<file path="src/rtl/irq_aggregator.sv">
// irq_aggregator: sticky pending + mask + lowest-index served interrupt; IRQ_EDGE_DETECT_EN selects edge events
module irq_aggregator #(
  parameter int N_SRC = 8,
  parameter int ID_W  = $clog2(N_SRC)
) (
  input  logic             clk,
  input  logic             rst,
  input  logic [N_SRC-1:0] req,
  input  logic             mask_we,
  input  logic [N_SRC-1:0] mask_wdata,
  input  logic             ack,
  output logic [N_SRC-1:0] mask,
  output logic [N_SRC-1:0] pending,
  output logic             irq,
  output logic [ID_W-1:0]  irq_id
);
  localparam logic [1:0] IDLE = 2'd0, ACTIVE = 2'd1, GAP = 2'd2;
  logic [1:0] r_state;
  logic [N_SRC-1:0] r_mask, r_pending, w_evt, w_hit, w_clr;
  logic [ID_W-1:0] r_id, w_low;
  logic r_irq, w_keep;
`ifdef IRQ_EDGE_DETECT_EN
  logic [N_SRC-1:0] r_hist;
  always_ff @(posedge clk) r_hist <= rst ? '0 : req;
  assign w_evt = req & ~r_hist;
`else
  assign w_evt = req;
`endif
  assign w_hit = r_pending & r_mask;
  always_comb begin
    w_low = '0;
    for (int i = N_SRC - 1; i >= 0; i--) if (w_hit[i]) w_low = ID_W'(i);
  end
  assign w_keep = r_mask[r_id];
  // set events are OR-ed in after the clear so a simultaneous set wins
  assign w_clr = (r_state == ACTIVE && w_keep && ack) ? N_SRC'(1) << r_id : '0;
  always_ff @(posedge clk) begin
    if (rst) begin
      r_state   <= IDLE;
      r_mask    <= '0;
      r_pending <= '0;
      r_irq     <= 1'b0;
      r_id      <= '0;
    end else begin
      if (mask_we) r_mask <= mask_wdata;
      r_pending <= (r_pending & ~w_clr) | w_evt;
      if (r_state == IDLE && |w_hit) begin
        r_state <= ACTIVE;
        r_irq   <= 1'b1;
        r_id    <= w_low;
      end else if (r_state == ACTIVE && (!w_keep || ack)) begin
        r_state <= w_keep ? GAP : IDLE;
        r_irq   <= 1'b0;
      end else if (r_state == GAP) r_state <= IDLE;
    end
  end
  assign mask    = r_mask;
  assign pending = r_pending;
  assign irq     = r_irq;
  assign irq_id  = r_id;
endmodule

</file>
<file path="config.mk">
export PLATFORM = ihp-sg13g2
export DESIGN_NAME = irq_aggregator
export DESIGN_NICKNAME = d
export VERILOG_FILES = /design/src/rtl/irq_aggregator.sv
export SDC_FILE = /design/constraint.sdc
export NUM_CORES = 1
export LEC_CHECK = 0
export ABC_AREA = 0
export BUFFER_PORTS_ARGS = -buffer_cell sg13g2_buf_2
export CAP_MARGIN = 20
export CORE_AREA = 18 18 81 84
export DETAILED_ROUTE_END_ITERATION = 16
export DIE_AREA = 0 0 99 102
export GPL_TIMING_DRIVEN = 0
export PLACE_DENSITY_LB_ADDON = 0.25
export SLEW_MARGIN = 20
export SYNTH_ARGS = -nofsm -noshare
export SYNTH_HDL_FRONTEND = slang
export SYNTH_SLANG_ARGS = --single-unit
</file>
<file path="constraint.sdc">
create_clock -name clk -period 2.2 [get_ports clk]
set_input_delay 0.22 -clock clk [delete_from_list [all_inputs] [get_ports clk]]
set_output_delay 0.22 -clock clk [all_outputs]
set_load 0.02 [all_outputs]
</file>
==> results of run 1 <==
per-layer routing:
layer	global-route usage	part of all wire	up-vias
Metal5	0	0	-
Metal4	0	0.044	0
Metal3	0.0940	0.40	32
Metal2	0.172	0.56	455
Metal1	-	-	592
worst max-delay path: stages (launching register included):
cell and delay, ps:
dfrbpq_1 230, a22oi_1 160, nand4_1 190, o21ai_1 250
nor2b_2 180, a21o_1 110
registers in the layout (all words and copies together), names as in the netlist:
| signal | cells |
|---|---|
| irq | 1 |
| irq_id | 3 |
| mask | 8 |
| pending | 8 |
| r_state | 2 |
metrics by stage:
stage,instance area [µm²],instances,util,hold slack (ps),setup WS [ps]
2_1_floorplan,2240,153,-,284,1150
6_report,2670,202,0.667,182,970
5_1_grt,2670,202,0.667,168,815
3_5_place_dp,2620,195,0.653,309,1020
4_1_cts,2670,202,0.667,181,999
3_3_place_gp,2600,192,0.648,303,1090
how the worst max path moves through the flow:
stage / to / slack, ps / cells after the start
after floorplan: pending[4] / 1150 / 6
after global placement: irq_id[1] / 1090 / 5
after detailed placement: irq_id[2] / 1020 / 5
after CTS: irq_id[2] / 1000 / 5
after global routing: irq_id[2] / 820 / 5
final: irq_id[2] / 970 / 5
cells in the final DEF (no fill, tap or decap), types with 5 or more instances in the layout:
cell and instances:
nand2b_1 13, inv_1 14, a22oi_1 5, tiehi 22, o21ai_1 15, buf_1 6
dfrbpq_1 22, nand2_1 14, a21oi_1 18, buf_2 44
Yosys cell counts:
master	n	area share
or3_1	2	0.012
nand2_1	14	0.049
buf_1	3	0.010
buf_4	1	0.0069
nand2b_1	13	0.056
a21o_1	2	0.012
mux2_1	4	0.035
nor3_1	4	0.017
and2_1	4	0.017
a22oi_1	5	0.026
a21oi_1	18	0.078
dfrbpq_1	22	0.52
or4_1	1	0.0069
inv_1	12	0.031
tiehi	1	0.0035
a221oi_1	1	0.0069
nor2_1	3	0.010
nor4_1	2	0.010
nor2b_2	1	0.0061
o21ai_1	15	0.065
nand3b_1	3	0.018
nand4_1	1	0.0052
kinds of logic after synthesis:
logic type / count (synthesis) / share of synthesized area
AO/OA/AOI/OAI: 41 / 0.188
multiplexers: 4 / 0.0347
AND/OR/NAND/NOR: 48 / 0.209
buffers and inverters: 16 / 0.0486
other: 1 / 0.00347
flip-flops: 22 / 0.516
cell type report:
type                       instances  area [µm²]  area share
tie                               22         160      0.0597
timing repair buffer              42         376       0.140
sequential                        22        1080       0.403
inverter                          12        65.3      0.0244
clock buffer                       5        45.4      0.0170
buffer                             4        36.3      0.0136
clock inverter                     2        10.9     0.00407
multi-input combinational         93         904       0.338
report_power, final:
group          switching [mW]  internal, mW  total [mW]
Sequential             0.0178         0.567       0.585
Clock                  0.0813        0.0481       0.129
Combinational          0.0634        0.0525       0.116
==> results.py, run 1 <==
metrics = {
    "floorplan": {
        "rows": 17,
        "die_x_um": 99,
        "io-pin-count": 40,
        "initial_core_util": 0.521,
        "tap_cells": 0,
        "fp.dieArea_um2": 10100,
        "placeableCoreArea_um2": 4010,
        "die_h_um": 102,
    },
    "drt": {
        "routed-wl-metal3_um": 1760,
        "drt_wl_total_um": 4450,
        "wl_per_cell_um": 22.0,
        "vias": 1079,
        "metal2_length_um": 2500,
        "final_antenna_net_count": 0,
        "wl_metal4_um": 197,
        "drc": 0,
        "dr.pass1.iters": 4,
        "routed_via_density": 5.34,
        "drt_iter0_drc": 68,
    },
    "sta": {
        "setup_viol": 0,
        "period_minus_slack_ps": 1230,
        "relSlewSlack": 0.901,
        "fin_skew_ps": 4.18,
        "slew_viol_final": 0,
        "rsz0062_at_grt": "false",
        "period_share": 0.559,
        "drv_fanout": 0,
        "max_freq_mhz": 813,
        "tightest_slew_ps": 249,
        "setup-tns-final_ps": 0,
        "finalHoldViolations": 0,
    },
    "clock_tree": {
        "root_buffer": "buf_2",
        "insertion_delay_ps": 190,
        "post_cts_resized": 0,
        "htree_num_levels": 2,
        "clock-sinks": 22,
        "postCtsSetupBuffers": 0,
        "cts_buffers": 5,
        "clk_pin_slew_worst_paths_ps": 70,
        "cts_tree": "done",
        "cts_buffer_depth": 2,
        "ctsHoldBuffers": 0,
    },
    "global_routing": {
        "grt_max_degree": 9,
        "grt_pass1_vias": 1100,
        "grt_pass1_wl_um": 6960,
        "grt_overflow": 0,
        "grtUsageTotal": 0.0645,
        "antenna_found_initial": 0,
    },
    "worst_setup_path": {
        "startpoint_type": "flip-flop",
        "crit_type": "reg -> reg",
        "endpoint_kind": "flip-flop",
        "r2r-start": "mask[6]",
        "cp_max_fo": 5,
        "reg2reg_to": "irq_id[2]",
        "crit_arrival_ps": 1310,
        "crit_start": "mask[6]",
        "cp.required_ps": 2280,
        "reg2reg_slack_ps": 970,
        "r2r_cells": 5,
    },
    "finish": {
        "syn_to_final_growth_pct": 28.0,
        "fillers": 220,
        "num_antenna_cells": 0,
        "nets": 222,
        "drive_gt1_frac": 0.228,
    },
    "run": {
        "drv_cap": 0,
    },
    "run_status": {
        "status": "completed",
    },
    "logic_synthesis": {
        "ys_ff_latch": 22,
        "synth_area_um2": 2090,
        "yosysWarnings": 1,
        "avgSynthCellArea_um2": 15.8,
        "ys_types": 22,
        "netlist_instances": 132,
        "yosysSeqAreaShare": 0.516,
    },
    "place": {
        "hpwl_um": 3640,
        "port_buffers": 39,
        "gp_congestion": 0.509,
    },
    "pwr": {
        "total_leakage_power_nw": 93.6,
        "irDropWorstVdd_mv": 3.42,
        "power_density_nw_per_um2": 310,
        "p_total_mw": 0.830,
    },
    "worst_hold_path": {
        "hold_start": "req[2]",
        "holdPathEnd": "pending[2]",
        "hold_path_class": "in -> reg",
        "min_path_cells": 3,
    },
}
Power figures use the tool's default switching activity.
==> run 2: changes to the inputs <==
--- a/config.mk
+++ b/config.mk
@@ -8,9 +8,9 @@
 export ABC_AREA = 0
 export BUFFER_PORTS_ARGS = -buffer_cell sg13g2_buf_2
 export CAP_MARGIN = 20
-export CORE_AREA = 18 18 81 84
+export CORE_MARGIN = 18
+export CORE_UTILIZATION = 46
 export DETAILED_ROUTE_END_ITERATION = 16
-export DIE_AREA = 0 0 99 102
 export GPL_TIMING_DRIVEN = 0
 export PLACE_DENSITY_LB_ADDON = 0.25
 export SLEW_MARGIN = 20
==> constraint.sdc (replaced) <==
create_clock -name clk -period 1 [get_ports clk]
set_input_delay 0.1 -clock clk [delete_from_list [all_inputs] [get_ports clk]]
set_output_delay 0.1 -clock clk [all_outputs]
set_load 0.02 [all_outputs]
==> results.py, run 2 (synthesis gave the netlist of run 1 again) <==
metrics = {
    "run_status": {
        "status": "finished with violations",
        "violations": "setup timing",
    },
    "clock_tree": {
        "clock-sinks": 22,
        "cts_buffers": 5,
        "insertion_delay_ps": 200,
        "htree_num_levels": 2,
        "cts_tree": "done",
        "clk_pin_slew_worst_paths_ps": 70,
        "cts_buffer_depth": 2,
        "ctsHoldBuffers": 0,
        "root_buffer": "buf_2",
    },
    "drt": {
        "vias": 1235,
        "drt_iter0_drc": 124,
        "wl_per_cell_um": 21.6,
        "drc": 0,
        "dr.pass1.iters": 4,
        "drt_wl_total_um": 4920,
        "routed_via_density": 5.42,
        "final_antenna_net_count": 0,
    },
    "global_routing": {
        "grt_max_degree": 9,
        "grt_overflow": 0,
        "grtUsageTotal": 0.0661,
        "grt_pass1_wl_um": 7480,
        "grt_pass1_vias": 1124,
        "antenna_found_initial": 0,
    },
    "worst_setup_path": {
        "startpoint_type": "flip-flop",
        "cp_cell_sequence": "mux2_1 -> o21ai_1 -> or3_1 -> o21ai_1 -> a21oi_1",
        "cp.required_ps": 1070,
        "cp_max_fo": 5,
        "crit_type": "reg -> reg",
        "critical_path.most_common_cell": "o21ai_1",
        "worst_path_largest_cell_delay_ps": 230,
        "crit_buf_inv": 0,
        "critPathSlowestCell": "dfrbpq_2",
        "endpoint_kind": "flip-flop",
        "crit_family": "compound AO/OA/AOI/OAI gates",
        "crit_arrival_ps": 1160,
    },
    "sta": {
        "finalHoldViolations": 0,
        "tightest_slew_ps": 193,
        "max_freq_mhz": 920,
        "rsz0062_at_grt": "true",
        "period_share": 1.09,
        "slew_viol_final": 0,
        "drv_fanout": 0,
        "layout_setup_ws_ps": -87.1,
        "setup_viol": 13,
        "fin_skew_ps": 4.82,
        "relSlewSlack": 0.923,
        "period_minus_slack_ps": 1090,
    },
    "finish": {
        "mostFrequentLayoutCells": "45 x buf_2, 32 x buf_1, 22 x tiehi, 18 x a21oi_1",
        "final_area_um2": 2920,
        "final_cells": 228,
        "nets": 247,
        "layout_commonest_cell": "buf_2",
        "syn_to_final_growth_pct": 39.6,
        "drive_gt1_frac": 0.285,
        "num_antenna_cells": 0,
    },
    "floorplan": {
        "tap_cells": 0,
        "die_h_um": 103,
        "fp.dieArea_um2": 10700,
        "die_x_um": 103,
        "placeableCoreArea_um2": 4290,
        "initial_core_util": 0.488,
        "io-pin-count": 40,
        "rows": 17,
    },
    "worst_hold_path": {
        "hold_path_class": "in -> reg",
    },
    "place": {
        "placedCellCount": 195,
        "gp_congestion": 0.513,
        "port_buffers": 39,
        "hpwl_um": 3770,
        "placed_area_um2": 2650,
        "preCtsSetupSlack_ps": -154,
    },
    "pwr": {
        "irDropWorstVdd_mv": 5.61,
        "power_density_nw_per_um2": 651,
        "total_leakage_power_nw": 98.6,
    },
    "run": {
        "drv_cap": 0,
    },
}
-- run 2: changes by cell type in the layout (fill, tap and decap cells not counted), sizes merged --
cell	delta
buf	+26
-- run 2: where the power goes --
part	internal (mW)	switching, mW
Clock	0.117	0.184
Combinational	0.140	0.158
Sequential	1.26	0.0396
-- run 2: final timing paths --
check               end       from  cells past startpoint  slack [ps]
max          pending[3]  irq_id[1]                      5         -90
min reg2reg         irq        irq                      2         320
min          pending[4]     req[4]                      3          60
max reg2reg  pending[3]  irq_id[1]                      5         -90
-- run 2: tightest hold or removal path, delay by kind of cell --
kind | cells | cell delay, ps
compound gates | 1 | 50
buf+inv | 2 | 90
-- run 2: final cells by class --
type	count	area (µm²)
clock buffers	6	52.6
inverters	12	65.3
fillers	229	1370
tie cells	22	160
multi-input cells	93	936
plain buffers	3	21.8
repair buffers	68	566
clock inverters	2	10.9
flip-flops and latches	22	1100
-- run 2: metrics by stage --
step           hold slack (ps)  utilization  setup TNS [ps]  total power [mW]
3_3_place_gp               269        0.613            -461              1.56
5_1_grt                   37.9        0.680           -1840              1.98
4_1_cts                   52.9        0.657            -340              1.89
2_1_floorplan              203            -           -33.8              1.47
6_report                  63.9        0.680            -746              1.90
3_5_place_dp               272        0.618           -1010              1.58
-- run 2: timing repair --
item | in CTS | in global routing
pin swaps | 16 | 18
setup buffers | 15 | 12
setup endpoints to repair | 13 | 14
gates resized for setup | 4 | 4
-- run 2: metal layers --
| layer | GRT usage | vias up | wire length, µm |
|---|---|---|---|
| Metal5 | 0 | - | 18 |
| Metal4 | 0.00184 | 2 | 375 |
| Metal1 | - | 640 | - |
| Metal2 | 0.191 | 526 | 2700 |
| Metal3 | 0.0862 | 67 | 1820 |
==> run 3: changes to the inputs <==
--- a/config.mk
+++ b/config.mk
@@ -9,7 +9,8 @@
 export BUFFER_PORTS_ARGS = -buffer_cell sg13g2_buf_2
 export CAP_MARGIN = 20
 export CORE_MARGIN = 18
-export CORE_UTILIZATION = 46
+export CORE_UTILIZATION = 48
+export CTS_BUF_LIST = sg13g2_buf_8
 export DETAILED_ROUTE_END_ITERATION = 16
 export GPL_TIMING_DRIVEN = 0
 export PLACE_DENSITY_LB_ADDON = 0.25
==> results.py, run 3 (synthesis gave the netlist of run 1 again) <==
metrics = {
    "worst_setup_path": {
        "endpoint_kind": "flip-flop",
        "cp_cell_sequence": "a22oi_1 -> nand4_1 -> o21ai_1 -> nor2b_2 -> a21o_1",
        "reg2reg_to": "irq_id[1]",
        "r2r_cells": 5,
        "cp.required_ps": 1030,
        "crit_type": "reg -> reg",
        "r2r-start": "mask[2]",
        "crit_buf_inv": 0,
        "worst_path_largest_cell_delay_ps": 200,
        "startpoint_type": "flip-flop",
        "critPathSlowestCell": "dfrbpq_2",
        "cp_max_fo": 5,
        "reg2reg_slack_ps": -80,
        "crit_arrival_ps": 1100,
        "crit_family": "compound AO/OA/AOI/OAI gates",
    },
    "drt": {
        "dr.pass1.iters": 4,
        "drc": 0,
        "wl_per_cell_um": 23.0,
        "vias": 1234,
        "final_antenna_net_count": 0,
        "drt_iter0_drc": 108,
        "routed-wl-metal3_um": 1970,
        "metal2_length_um": 2700,
        "routed_via_density": 5.48,
        "drt_wl_total_um": 5190,
        "wl_metal4_um": 505,
    },
    "sta": {
        "max_freq_mhz": 929,
        "fin_skew_ps": 1.92,
        "setup_viol": 7,
        "slew_viol_final": 0,
        "hold_ws_ps": 123,
        "setup-tns-final_ps": -230,
        "rsz0062_at_grt": "true",
        "relSlewSlack": 0.923,
        "period_minus_slack_ps": 1080,
        "layout_setup_ws_ps": -76.0,
        "drv_fanout": 0,
        "period_share": 1.08,
        "finalHoldViolations": 0,
        "tightest_slew_ps": 193,
    },
    "place": {
        "placedCellCount": 195,
        "port_buffers": 39,
        "placed_area_um2": 2650,
        "hpwl_um": 3780,
        "gp_congestion": 0.524,
        "preCtsSetupSlack_ps": -132,
    },
    "worst_hold_path": {
        "hold_start": "req[3]",
        "holdPathEnd": "pending[3]",
        "min_path_cells": 3,
        "hold_path_class": "in -> reg",
    },
    "floorplan": {
        "tap_cells": 0,
        "rows": 17,
        "die_x_um": 102,
        "fp.dieArea_um2": 10400,
        "die_h_um": 102,
        "placeableCoreArea_um2": 4190,
        "io-pin-count": 40,
        "initial_core_util": 0.498,
    },
    "run_status": {
        "violations": "setup timing",
        "status": "finished with violations",
    },
    "finish": {
        "fillers": 208,
        "final_cells": 225,
        "num_antenna_cells": 0,
        "final_area_um2": 2980,
        "mostFrequentLayoutCells": "40 x buf_2, 28 x buf_1, 22 x tiehi, 18 x a21oi_1, 16 x dfrbpq_2",
        "nets": 244,
        "layout_commonest_cell": "buf_2",
        "drive_gt1_frac": 0.298,
        "syn_to_final_growth_pct": 42.4,
        "final_util": 0.709,
    },
    "pwr": {
        "power_density_nw_per_um2": 744,
        "p_total_mw": 2.21,
        "irDropWorstVdd_mv": 6.03,
        "total_leakage_power_nw": 93.4,
    },
    "clock_tree": {
        "insertion_delay_ps": 140,
        "htree_num_levels": 2,
        "clock-sinks": 22,
        "cts_buffer_depth": 2,
        "cts_buffers": 5,
        "cts_tree": "done",
        "clk_pin_slew_worst_paths_ps": 30,
        "root_buffer": "buf_8",
    },
    "run": {
        "drv_cap": 0,
    },
    "global_routing": {
        "grt_overflow": 0,
        "grt_pass1_wl_um": 7920,
        "grtUsageTotal": 0.0704,
        "grt_pass1_vias": 1190,
        "grt_max_degree": 9,
        "antenna_found_initial": 0,
    },
}
run 3: per-layer routing:
layer	global-route usage	part of all wire	vias to the layer above
Metal5	0	0	-
Metal4	0.00373	0.097	0
Metal3	0.0939	0.38	86
Metal2	0.199	0.52	512
Metal1	-	-	636
run 3: cell type report:
cell class              count  area, µm²  share of cell area
multi-input cells          93        943               0.317
clock inverters             3       16.3             0.00549
flip-flops and latches     22       1110               0.372
clock buffers               5        118              0.0396
inverters                  12       65.3              0.0220
plain buffers               3       21.8             0.00732
tie cells                  22        160              0.0537
repair buffers             65        544               0.183
run 3: power by group:
group | total [mW] | internal (mW) | switching, mW
registers | 1.31 | 1.27 | 0.0421
clock network | 0.603 | 0.377 | 0.226
logic | 0.297 | 0.138 | 0.159
total | 2.21 | 1.79 | 0.427
run 3: how the worst max path moves through the flow:
| stage | start | to | slack, ps | depth (start not counted) |
|---|---|---|---|---|
| 2_1_floorplan | mask[5] | irq_id[2] | -20 | 5 |
| 3_3_place_gp | mask[5] | irq_id[2] | -120 | 5 |
| 3_5_place_dp | mask[5] | irq_id[2] | -130 | 5 |
| 4_1_cts | mask[3] | irq_id[2] | -30 | 5 |
| 5_1_grt | mask[3] | irq_id[2] | -160 | 5 |
| 6_report | mask[2] | irq_id[1] | -80 | 5 |
run 3: repair_timing:
action / 4_1_cts / 5_1_grt
gates cloned: 0 / 0
resized for setup: 2 / 8
setup endpoints to repair: 13 / 14
hold buffers: 0 / 0
setup buffers: 14 / 12
pin swaps: 16 / 12
run 3: worst reg2reg max path, stage by stage, from the launching register on:
cell,delay [ps]
dfrbpq_2,200
a22oi_1,140
nand4_1,180
o21ai_1,180
nor2b_2,160
a21o_1,100
